==> config.mk <==
export PLATFORM = ihp-sg13g2
export DESIGN_NAME = instr_issuer
export DESIGN_NICKNAME = d
export VERILOG_FILES = /design/src/rtl/instr_issuer.sv
export SDC_FILE = /design/constraint.sdc
export NUM_CORES = 1
export LEC_CHECK = 0
export ABC_AREA = 0
export BUFFER_PORTS_ARGS = -buffer_cell sg13g2_buf_2
export CORE_MARGIN = 22
export CORE_UTILIZATION = 60
export CTS_BUF_LIST = sg13g2_buf_4 sg13g2_buf_8 sg13g2_buf_16
export DETAILED_ROUTE_END_ITERATION = 6
export PLACE_DENSITY_LB_ADDON = 0.05
export SETUP_SLACK_MARGIN = 0.3
export SYNTH_ARGS = -nofsm -noshare
export SYNTH_HDL_FRONTEND = slang
export SYNTH_SLANG_ARGS = --single-unit
==> constraint.sdc <==
create_clock -name clk -period 2.4 [get_ports clk]
set_input_delay 0.6 -clock clk [delete_from_list [all_inputs] [get_ports clk]]
set_output_delay 0.6 -clock clk [all_outputs]
set_load 0.05 [all_outputs]
==> src/rtl/instr_issuer.sv <==
`default_nettype none
// ============================================================================
// Module      : instr_issuer
// Description : Command FIFO plus burst expander producing 64-bit array
//               controller instruction words, one beat per issue cycle.
// Revision    : 1.0 - initial release
// ============================================================================
module instr_issuer #(
   parameter int FIFO_DEPTH = 8,
   parameter int LEN_W      = 4
) (
   input  logic             clk,
   input  logic             rst,
   input  logic             cmd_valid,
   output logic             cmd_ready,
   input  logic [4:0]       cmd_opcode,
   input  logic [15:0]      cmd_addr,
   input  logic [15:0]      cmd_data,
   input  logic [LEN_W-1:0] cmd_len,
   input  logic             issue_en,
   output logic [63:0]      instruction,
   output logic             instr_valid,
   output logic             cmd_err,
   output logic             busy
);

   localparam int PTR_W   = (FIFO_DEPTH > 1) ? $clog2(FIFO_DEPTH) : 1;
   localparam int ENTRY_W = 5 + 16 + 16 + LEN_W;
   localparam logic [PTR_W:0] c_full_count = (PTR_W + 1)'(FIFO_DEPTH);

   typedef enum logic [0:0] {
      S_IDLE  = 1'b0,
      S_BURST = 1'b1
   } state_t;

   state_t             state_q, state_d;
   logic [4:0]         cur_op_q, cur_op_d;
   logic [15:0]        cur_addr_q, cur_addr_d;
   logic [15:0]        cur_data_q, cur_data_d;
   logic [LEN_W-1:0]   remaining_q, remaining_d;
   logic [63:0]        instruction_q, instruction_d;
   logic               instr_valid_q, instr_valid_d;
   logic               cmd_err_q, cmd_err_d;
   logic [PTR_W-1:0]   wr_ptr_q, wr_ptr_d;
   logic [PTR_W-1:0]   rd_ptr_q, rd_ptr_d;
   logic [PTR_W:0]     count_q, count_d;
   logic [ENTRY_W-1:0] mem_q [FIFO_DEPTH];

   logic               is_burst_op;
   logic               is_single_op;
   logic               handshake;
   logic               push;
   logic               pop;
   logic               fifo_empty;
   logic [ENTRY_W-1:0] wr_entry;
   logic [ENTRY_W-1:0] head;
   logic [4:0]         head_op;
   logic [15:0]        head_addr;
   logic [15:0]        head_data;
   logic [LEN_W-1:0]   head_len;

   always_comb begin
      is_burst_op  = 1'b0;
      is_single_op = 1'b0;
      case (cmd_opcode)
         5'b00001, 5'b00010, 5'b00011, 5'b00110, 5'b11111: is_burst_op  = 1'b1;
         5'b00100, 5'b00101:                               is_single_op = 1'b1;
         default: ;
      endcase
   end

   assign fifo_empty = (count_q == '0);
   assign cmd_ready  = (count_q != c_full_count) && !rst;
   assign handshake  = cmd_valid && cmd_ready;
   assign push       = handshake && (is_burst_op || is_single_op);
   assign cmd_err_d  = handshake &&
                       (!(is_burst_op || is_single_op) || (is_single_op && (cmd_len != '0)));

   // Receive ops carry data and are always one beat; everything else issues data as zero.
   assign wr_entry = {cmd_opcode, cmd_addr,
                      is_single_op ? cmd_data : 16'h0000,
                      is_single_op ? {LEN_W{1'b0}} : cmd_len};

   assign head      = mem_q[rd_ptr_q];
   assign head_op   = head[ENTRY_W-1 -: 5];
   assign head_addr = head[ENTRY_W-6 -: 16];
   assign head_data = head[LEN_W+15 -: 16];
   assign head_len  = head[LEN_W-1:0];

   always_comb begin
      state_d       = state_q;
      cur_op_d      = cur_op_q;
      cur_addr_d    = cur_addr_q;
      cur_data_d    = cur_data_q;
      remaining_d   = remaining_q;
      instruction_d = 64'h0;
      instr_valid_d = 1'b0;
      pop           = 1'b0;
      case (state_q)
         S_IDLE: begin
            if (issue_en && !fifo_empty) begin
               pop           = 1'b1;
               instruction_d = {head_op, head_addr, head_data, 27'h0};
               instr_valid_d = 1'b1;
               cur_op_d      = head_op;
               cur_data_d    = head_data;
               cur_addr_d    = head_addr + 16'h0001;
               remaining_d   = head_len;
               if (head_len != '0) begin
                  state_d = S_BURST;
               end
            end
         end
         S_BURST: begin
            if (issue_en) begin
               instruction_d = {cur_op_q, cur_addr_q, cur_data_q, 27'h0};
               instr_valid_d = 1'b1;
               cur_addr_d    = cur_addr_q + 16'h0001;
               remaining_d   = remaining_q - LEN_W'(1);
               if (remaining_q == LEN_W'(1)) begin
                  state_d = S_IDLE;
               end
            end
         end
         default: state_d = S_IDLE;
      endcase
   end

   always_comb begin
      wr_ptr_d = push ? wr_ptr_q + PTR_W'(1) : wr_ptr_q;
      rd_ptr_d = pop  ? rd_ptr_q + PTR_W'(1) : rd_ptr_q;
      count_d  = count_q;
      case ({push, pop})
         2'b10:   count_d = count_q + (PTR_W + 1)'(1);
         2'b01:   count_d = count_q - (PTR_W + 1)'(1);
         default: count_d = count_q;
      endcase
   end

   always_ff @(posedge clk) begin
      if (push) begin
         mem_q[wr_ptr_q] <= wr_entry;
      end
   end

   always_ff @(posedge clk) begin
      if (rst) begin
         state_q       <= S_IDLE;
         cur_op_q      <= '0;
         cur_addr_q    <= '0;
         cur_data_q    <= '0;
         remaining_q   <= '0;
         instruction_q <= '0;
         instr_valid_q <= 1'b0;
         cmd_err_q     <= 1'b0;
         wr_ptr_q      <= '0;
         rd_ptr_q      <= '0;
         count_q       <= '0;
      end else begin
         state_q       <= state_d;
         cur_op_q      <= cur_op_d;
         cur_addr_q    <= cur_addr_d;
         cur_data_q    <= cur_data_d;
         remaining_q   <= remaining_d;
         instruction_q <= instruction_d;
         instr_valid_q <= instr_valid_d;
         cmd_err_q     <= cmd_err_d;
         wr_ptr_q      <= wr_ptr_d;
         rd_ptr_q      <= rd_ptr_d;
         count_q       <= count_d;
      end
   end

   assign instruction = instruction_q;
   assign instr_valid = instr_valid_q;
   assign cmd_err     = cmd_err_q;
   assign busy        = !fifo_empty || (state_q == S_BURST);

endmodule
`default_nettype wire

# --- Word level (Yosys, flattened, before mapping) ---
# Memory sizes are Yosys's and may differ from the RTL's. A register that Yosys moved wholly into a read port is not among the register bits.
# Index checks and enable logic that the tools add are counted.
word_totals:
  mem_bits_rw: 328
  output_inout_bits: 68
  wordCells: 80
  mem_count: 1
  register_bits: 118
mem_list:
  columns: ["name", "words", "word_bits", "read_ports", "rd_ports_with_merged_regs", "write_ports", "line_no", "source"]
  rows:
  - ["mem_q", 8, 41, 1, 1, 1, "47", "logic [ENTRY_W-1:0] mem_q [FIFO_DEPTH];"]
op_classes:
  eq_ne: 13
  reduce_logical: 20
  bitwise_logic: 1
  n_mux: 27
  n_addsub: 7
ops:
  columns: ["op", "n"]
  rows:
  - ["64-bit 2-to-1 mux", 2]
  - ["64-bit case mux with 2 select lines", 1]
  - ["16-bit 2-to-1 mux", 3]
  - ["16-bit by 1-bit adder with 16-bit output (second input constant)", 2]
  - ["16-bit case mux with 2 select lines", 1]
  - ["4-bit case mux with 2 select lines", 2]
  - ["5-bit by 3-bit == test with 1-bit output (second input constant)", 3]
  - ["4-bit 2-to-1 mux", 3]
  - ["1-bit 2-to-1 mux", 11]
  - ["5-bit by 2-bit == test with 1-bit output (second input constant)", 2]
  - ["4-bit nonzero test", 2]
  - ["4-bit by 1-bit subtractor with 4-bit output (second input constant)", 2]
  - ["3-bit by 1-bit adder with 3-bit output (second input constant)", 2]
  - ["1-bit logical AND", 6]
  - ["3-bit 2-to-1 mux", 2]
  - ["5-bit by 1-bit == test with 1-bit output (second input constant)", 1]
  - ["5-bit == test (second input constant)", 1]
  - ["5-bit OR reduction", 1]
  - ["4-bit by 1-bit adder with 4-bit output (second input constant)", 1]
  - ["4-bit by 1-bit == test with 1-bit output (second input constant)", 1]
  - ["4-bit logical NOT", 1]
  - ["2-bit != test (second input constant)", 2]
  - ["4-bit != test (second input constant)", 1]
  - ["1-bit case mux with 2 select lines", 2]
  - ["8 further kinds", 13]

# --- Logic depth before layout (Yosys ltp) ---
# Gate-level depths: netlist of the first run.
depth:
  depth_word: 7
  ltp_mapped: 12

# --- Least setup slack after synthesis of the first run ---
# No wires, ideal clock.
synth_path:
  kind: "input -> register"
  from: "in rst"
  to: "mem mem_q[3][20] (netlist bit)"
  t_required_ns: 2.278
  path_buffers: 4
  arrival_time_ns: 2.004
  setup_slack_ns: 0.274
  cell_stages: 10
  path_cell_list: "buf_1 > a21oi_1 > nand2_2 > nor2_1 > buf_4 > nand3_1 > nor2_1 > buf_4 > buf_8 > mux2_1"
synth_via:
  elab_chain_len: 6
synth_lines:
  columns: ["item", "line_no", "source"]
  rows:
  - ["start: declaration", "13", "input logic rst,"]
  - ["1-bit logical NOT", "73", "assign cmd_ready = (count_q != c_full_count) && !rst;"]
  - ["1-bit logical AND", "73", null]
  - ["via cmd_ready", "15", "output logic cmd_ready,"]
  - ["1-bit logical AND", "74", "assign handshake = cmd_valid && cmd_ready;"]
  - ["1-bit logical AND", "75", "assign push = handshake && (is_burst_op || is_single_op);"]
  - ["1-bit 2-to-1 mux", "141", "if (push) begin"]
  - ["1-bit 2-to-1 mux (implied by the code)", "142", "mem_q[wr_ptr_q] <= wr_entry;"]
  - ["end: declaration", "47", null]
# The timed path passes the listed nets, and every way through them passes these cells.

==> results of run 1 <==
## worst min-delay path, stage by stage, from the launching register on
cell	delay, ns
dfrbpq_1	0.17
nand2_1	0.03
o21ai_1	0.04
## Yosys cell counts, types with 3 or more instances
cell type / number / area share [%]
nand2_2: 3 / 0.090
buf_1: 102 / 2.0
a22oi_1: 11 / 0.33
inv_1: 28 / 0.42
buf_16: 7 / 0.88
nand3_1: 26 / 0.65
mux2_1: 246 / 12
nor3_1: 8 / 0.20
xnor2_1: 9 / 0.36
nor3_2: 3 / 0.14
or3_1: 4 / 0.14
nand4_1: 5 / 0.15
xor2_1: 8 / 0.32
a21oi_2: 3 / 0.12
o21ai_1: 174 / 4.4
nor2b_1: 5 / 0.13
nand2b_1: 17 / 0.43
buf_8: 15 / 0.98
a221oi_1: 3 / 0.12
nor4_1: 6 / 0.18
nand3b_1: 3 / 0.11
mux4_1: 71 / 7.5
mux2_2: 3 / 0.17
buf_4: 24 / 0.96
nand2_1: 250 / 5.0
a21oi_1: 65 / 1.6
nor2_1: 47 / 0.94
and2_1: 14 / 0.35
dfrbpq_1: 422 / 57
buf_2: 50 / 1.3
## report_power, final
group	total, uW	internal [uW]	switching [uW]
sequential	10400	10200	194
combinational	2380	994	1380
clock	5640	3640	1990
total	18400	14800	3570
## cell usage in the layout (no fill, tap or decap), drive strengths merged, types with 11 or more instances in the layout
cell type,count
o21ai,174
and2,14
tielo,27
nand2,253
nor3,11
tiehi,422
a22oi,11
buf,336
a21oi,68
mux2,249
nand3,26
inv,31
mux4,71
dfrbpq,422
nor2,47
nand2b,17
## layer usage
| metal | up-vias | GRT usage, % | part of all wire [%] |
|---|---|---|---|
| Metal1 | 6801 | - | - |
| Metal2 | 5763 | 23.6 | 54 |
| Metal3 | 176 | 15.8 | 45 |
| Metal4 | 0 | 0.0409 | 1.6 |
| Metal5 | - | 0 | 0 |
## worst paths after layout
| path | start | to | slack, ns | cells past startpoint |
|---|---|---|---|---|
| max | register | cur_addr_q[12]$_SDFFE_PP0P_ | 0.40 | 10 |
| min | mem_q[5][3]$_DFFE_PP_ | mem_q[5][3]$_DFFE_PP_ | 0.28 | 2 |
| max reg2reg | register | cur_addr_q[12]$_SDFFE_PP0P_ | 0.40 | 10 |
| min reg2reg | mem_q[5][3]$_DFFE_PP_ | mem_q[5][3]$_DFFE_PP_ | 0.28 | 2 |
## state kept, by name (all words and copies together), names as in the netlist, named ones only
register / cells
cmd_err: 1
cur_data_q: 16
instruction: 37
count_q: 4
mem_q: 328
remaining_q: 4
state_q: 1
rd_ptr_q: 3
cur_op_q: 5
wr_ptr_q: 3
cur_addr_q: 16
instr_valid: 1
## cell families (layout without fill, tap and decap cells)
family	Yosys count	in the layout	share of synthesized area, %
simple gates	400	400	8.91
flops	422	422	57.1
other cells	2	449	0.0401
xor+xnor	17	17	0.682
mux	320	320	20.0
compound gates	257	257	6.60
buf+inv	228	367	6.65
## final cells by class
type | instances | area (um2) | share of cell area (%)
repair buffers | 271 | 2250 | 5.32
inverters | 30 | 194 | 0.460
clock buffers | 65 | 2750 | 6.52
multi-input cells | 994 | 13100 | 31.0
tie cells | 449 | 3260 | 7.72
flip-flops and latches | 422 | 20700 | 49.0
clock inverters | 1 | 7.26 | 0.0172
## what timing repair did
item,4_1_cts,5_1_grt
setup buffers,2,3
pin swaps,1,2
hold endpoints to repair,0,0
gates resized for setup,3,3
setup endpoints to repair,15,18
## metrics by stage
| stage | setup WS, ns | utilization (%) | area [um2] | power [uW] |
|---|---|---|---|---|
| 6_report | 0.395 | 71.2 | 42200 | 18400 |
| 5_1_grt | 0.282 | 71.2 | 42200 | 18900 |
| 4_1_cts | 0.285 | 71.1 | 42200 | 18400 |
| 3_5_place_dp | 0.191 | 66.4 | 39400 | 12800 |
| 3_3_place_gp | 0.236 | 66.4 | 39400 | 12800 |
| 2_1_floorplan | 0.478 | - | 39400 | 12400 |
==> flow_summary.toml, run 1 <==
[finish]
fill_cells = 2591
layout.nets = 2275
drive_gt1_share_pct = 9.41
final_cells = 2232
diodes = 0
syn2layout_area_growth_pct = 16.7

[critical_path]
crit_buf_inv = 3
start_kind = "register"
cp_slowest_stage_delay_ns = 0.26
worstPathArrival_ns = 2.22
path_max_fanout = 8
worst_setup_path_end_kind = "register"
crit_required_ns = 2.62
crit_chain = "buf_4 > buf_2 > mux4_1 > mux2_2 > o21ai_1 > nor4_2 > nand3_1 > buf_2 > or4_1 > nand3_1"
slowest_stage = "nor4_2"
cp_top_family = "simple AND/OR/NAND/NOR gates"
worstSetupPathType = "reg2reg"

[die]
io_pins = 113
die_area_um2 = 83800
num_rows = 64
nWellTaps = 0
die_w_um = 290
start_util_pct = 61.0
die_h_um = 290
core_um2 = 59300

[global_route]
grt_pass1_vias = 13558
grt_pass1_wl_um = 96400
antenna_found_initial = 0
grt_util_all_layers_pct = 9.66
grt_max_degree = 9
overflow = 0

[timing]
tightest_slew_ns = 0.514
drv_fanout = 0
fin_crit_ns = 2.00
slew_violations = 0
tns_ns = 0
fin_crit_sh_pct = 83.5
whs_ns = 0.280
finalHoldViolations = 0
relSlewSlack_pct = 79.5
clock.fmax_mhz = 499
setup-violations-final = 0
clock-skew-final_ns = 0.0133
rsz0062_at_grt = "true"

[yosys]
synth_seq_cells = 422
yosysSeqAreaShare_pct = 57.1
synthFlopType = "dfrbpq_1"
synth_warnings = 1
synth.distinct_cells = 40
synth_cells = 1646
avgSynthCellArea_um2 = 22.0
synth_area_um2 = 36200

[place]
gp_congestion = 0.520
dpl.hpwl_um = 47900
dp_cells = 2161
io_buffers = 85

[clock_tree]
clock_latency_ns = 0.34
clock-root-buffer = "buf_8"
path_clk_slew_ns = 0.03
cts.htree.levels = 3
cts_tree = "built"
clock_sinks = 422
cts_buffer_depth = 3
cts.hold.buffers_added = 0
cts_buffers = 62

[run]
maxCapViolCount = 0

[detailed_routing]
drt-metal2-wl_um = 33400
wire_per_inst_um = 28.0
wl_metal4_um = 970
drc_errors = 0
firstDrtPassIters = 5
vias = 12740
drt_iter0_markers = 587
ant_nets = 0
wl_um = 62400
wl_metal3_um = 28000
vias_per_cell = 5.71

[power]
power-per-cell-area_nw_per_um2 = 436
p_leak_uw = 1.33
vdd_drop_max_mv = 10.7

[outcome]
status = "complete, no violations"

[hold_path]
hold_class = "reg2reg"
Power figures use the tool's default switching activity.
==> run 2: changes to the inputs <==
--- a/config.mk
+++ b/config.mk
@@ -8,7 +8,7 @@
 export ABC_AREA = 0
 export BUFFER_PORTS_ARGS = -buffer_cell sg13g2_buf_2
 export CORE_MARGIN = 22
-export CORE_UTILIZATION = 60
+export CORE_UTILIZATION = 54
 export CTS_BUF_LIST = sg13g2_buf_4 sg13g2_buf_8 sg13g2_buf_16
 export DETAILED_ROUTE_END_ITERATION = 6
 export PLACE_DENSITY_LB_ADDON = 0.05
==> constraint.sdc (replaced) <==
create_clock -name clk -period 1.8 [get_ports clk]
set_input_delay 0.45 -clock clk [delete_from_list [all_inputs] [get_ports clk]]
set_output_delay 0.45 -clock clk [all_outputs]
set_load 0.05 [all_outputs]
==> flow_summary.toml, run 2 (synthesis results as in run 1) <==
[critical_path]
crit_chain = "buf_2 > buf_8 > mux2_1 > mux4_1 > a21oi_2 > nor4_2 > buf_2 > nand3_1 > buf_4 > o21ai_1 > o21ai_1"
worst_setup_path_end_kind = "register"
worstPathArrival_ns = 1.87
path_max_fanout = 8
slowest_stage = "dfrbpq_2"
cp_slowest_stage_delay_ns = 0.22
worstSetupPathType = "reg2reg"
start_kind = "register"
crit_required_ns = 2.01

[timing]
drv_fanout = 0
fin_crit_ns = 1.66
slew_violations = 0
clock.fmax_mhz = 604
rsz0062_at_grt = "true"
whs_ns = 0.281
finalHoldViolations = 0
relSlewSlack_pct = 87.9
fin_crit_sh_pct = 92.0
setup-violations-final = 0
clock-skew-final_ns = 0.0104
finalWorstSetupSlack_ns = 0.144
tightest_slew_ns = 0.302

[clock_tree]
cts_buffer_depth = 3
cts.htree.levels = 3
clock-root-buffer = "buf_8"
path_clk_slew_ns = 0.03
clock_latency_ns = 0.35
clock_sinks = 422
cts_buffers = 62
cts.hold.buffers_added = 0
cts_tree = "built"

[detailed_routing]
wl_metal3_um = 30200
wl_um = 64500
vias = 13035
drc_errors = 0
firstDrtPassIters = 5
top_layer = "Metal5"
wire_per_inst_um = 27.6
wl_metal4_um = 797
drt_iter0_markers = 495
drt-metal2-wl_um = 33400
ant_nets = 0
vias_per_cell = 5.58

[finish]
regMostFlops = "mem_q"
layout_common_cells = "tiehi (422), dfrbpq_1 (416), mux2_1 (242)"
layout_commonest_cell = "tiehi"
largest_reg_flops = 328
drive_gt1_share_pct = 17.5
syn2layout_area_growth_pct = 22.5
diodes = 0
layout.nets = 2380

[global_route]
grt_max_degree = 9
grt_pass1_vias = 14041
grt_pass1_wl_um = 98500
overflow = 0
grt_util_all_layers_pct = 9.04
antenna_found_initial = 0

[die]
nWellTaps = 0
core_um2 = 66500
io_pins = 113
start_util_pct = 54.4
die_area_um2 = 91700
die_h_um = 303
die_w_um = 303
num_rows = 68

[hold_path]
worstHoldStart = "mem_q[2][11]$_DFFE_PP_"
hold_class = "reg2reg"

[place]
io_buffers = 85
dp_slack_ns = -0.108
dpl.hpwl_um = 48600
gp_congestion = 0.509

[power]
vdd_drop_max_mv = 10.2
p_leak_uw = 1.69
power-per-cell-area_nw_per_um2 = 568

[run]
maxCapViolCount = 0

[outcome]
status = "complete, no violations"
run 2: worst paths after layout:
check                                              endpoint  cells past startpoint  slack (ns)
worst max register to register  cur_addr_q[11]$_SDFFE_PP0P_                     11        0.14
worst min-delay path                 mem_q[2][11]$_DFFE_PP_                      2        0.28
worst min register to register       mem_q[2][11]$_DFFE_PP_                      2        0.28
worst max-delay path            cur_addr_q[11]$_SDFFE_PP0P_                     11        0.14
run 2: cell type report:
type,instances,area [um2]
fill,3051,22200
sequential,422,20700
multi-input combinational,994,13400
timing repair buffer,376,4020
tie,449,3260
clock buffer,65,2750
inverter,30,194
clock inverter,1,7.26
run 2: critical path, delay by kind of cell, from the launching register on:
kind            cells  cell delay [ns]
compound gates      3             0.29
buf+inv             4             0.45
flops               1             0.22
mux                 2             0.33
simple gates        2             0.24
run 2: what timing repair did:
action	CTS	global route
cloned	0	0
resized for setup	48	46
pin swaps	30	26
setup buffers	36	27
setup endpoints to repair	89	159
run 2: metal layers:
layer	vias up	track usage, %
Metal5	-	0
Metal4	2	0
Metal3	137	15.7
Metal2	5883	20.9
Metal1	7013	-
run 2: power breakdown:
group	internal, uW	switching [uW]
clock	4860	2660
sequential	13600	253
combinational	1780	2020
run 2: stage by stage:
step | cell area (um2) | std cells | total power, uW | setup TNS (ns) | utilization (%)
finish | 44300 | 2337 | 25200 | 0 | 66.6
global route | 44300 | 2337 | 25900 | 0 | 66.6
CTS | 43900 | 2310 | 25000 | 0 | 66.0
detailed placement | 40500 | 2208 | 17200 | -3.49 | 61.0
global placement | 40500 | 2208 | 17200 | -1.23 | 61.0
floorplan | 40800 | 2093 | 16600 | 0 | -
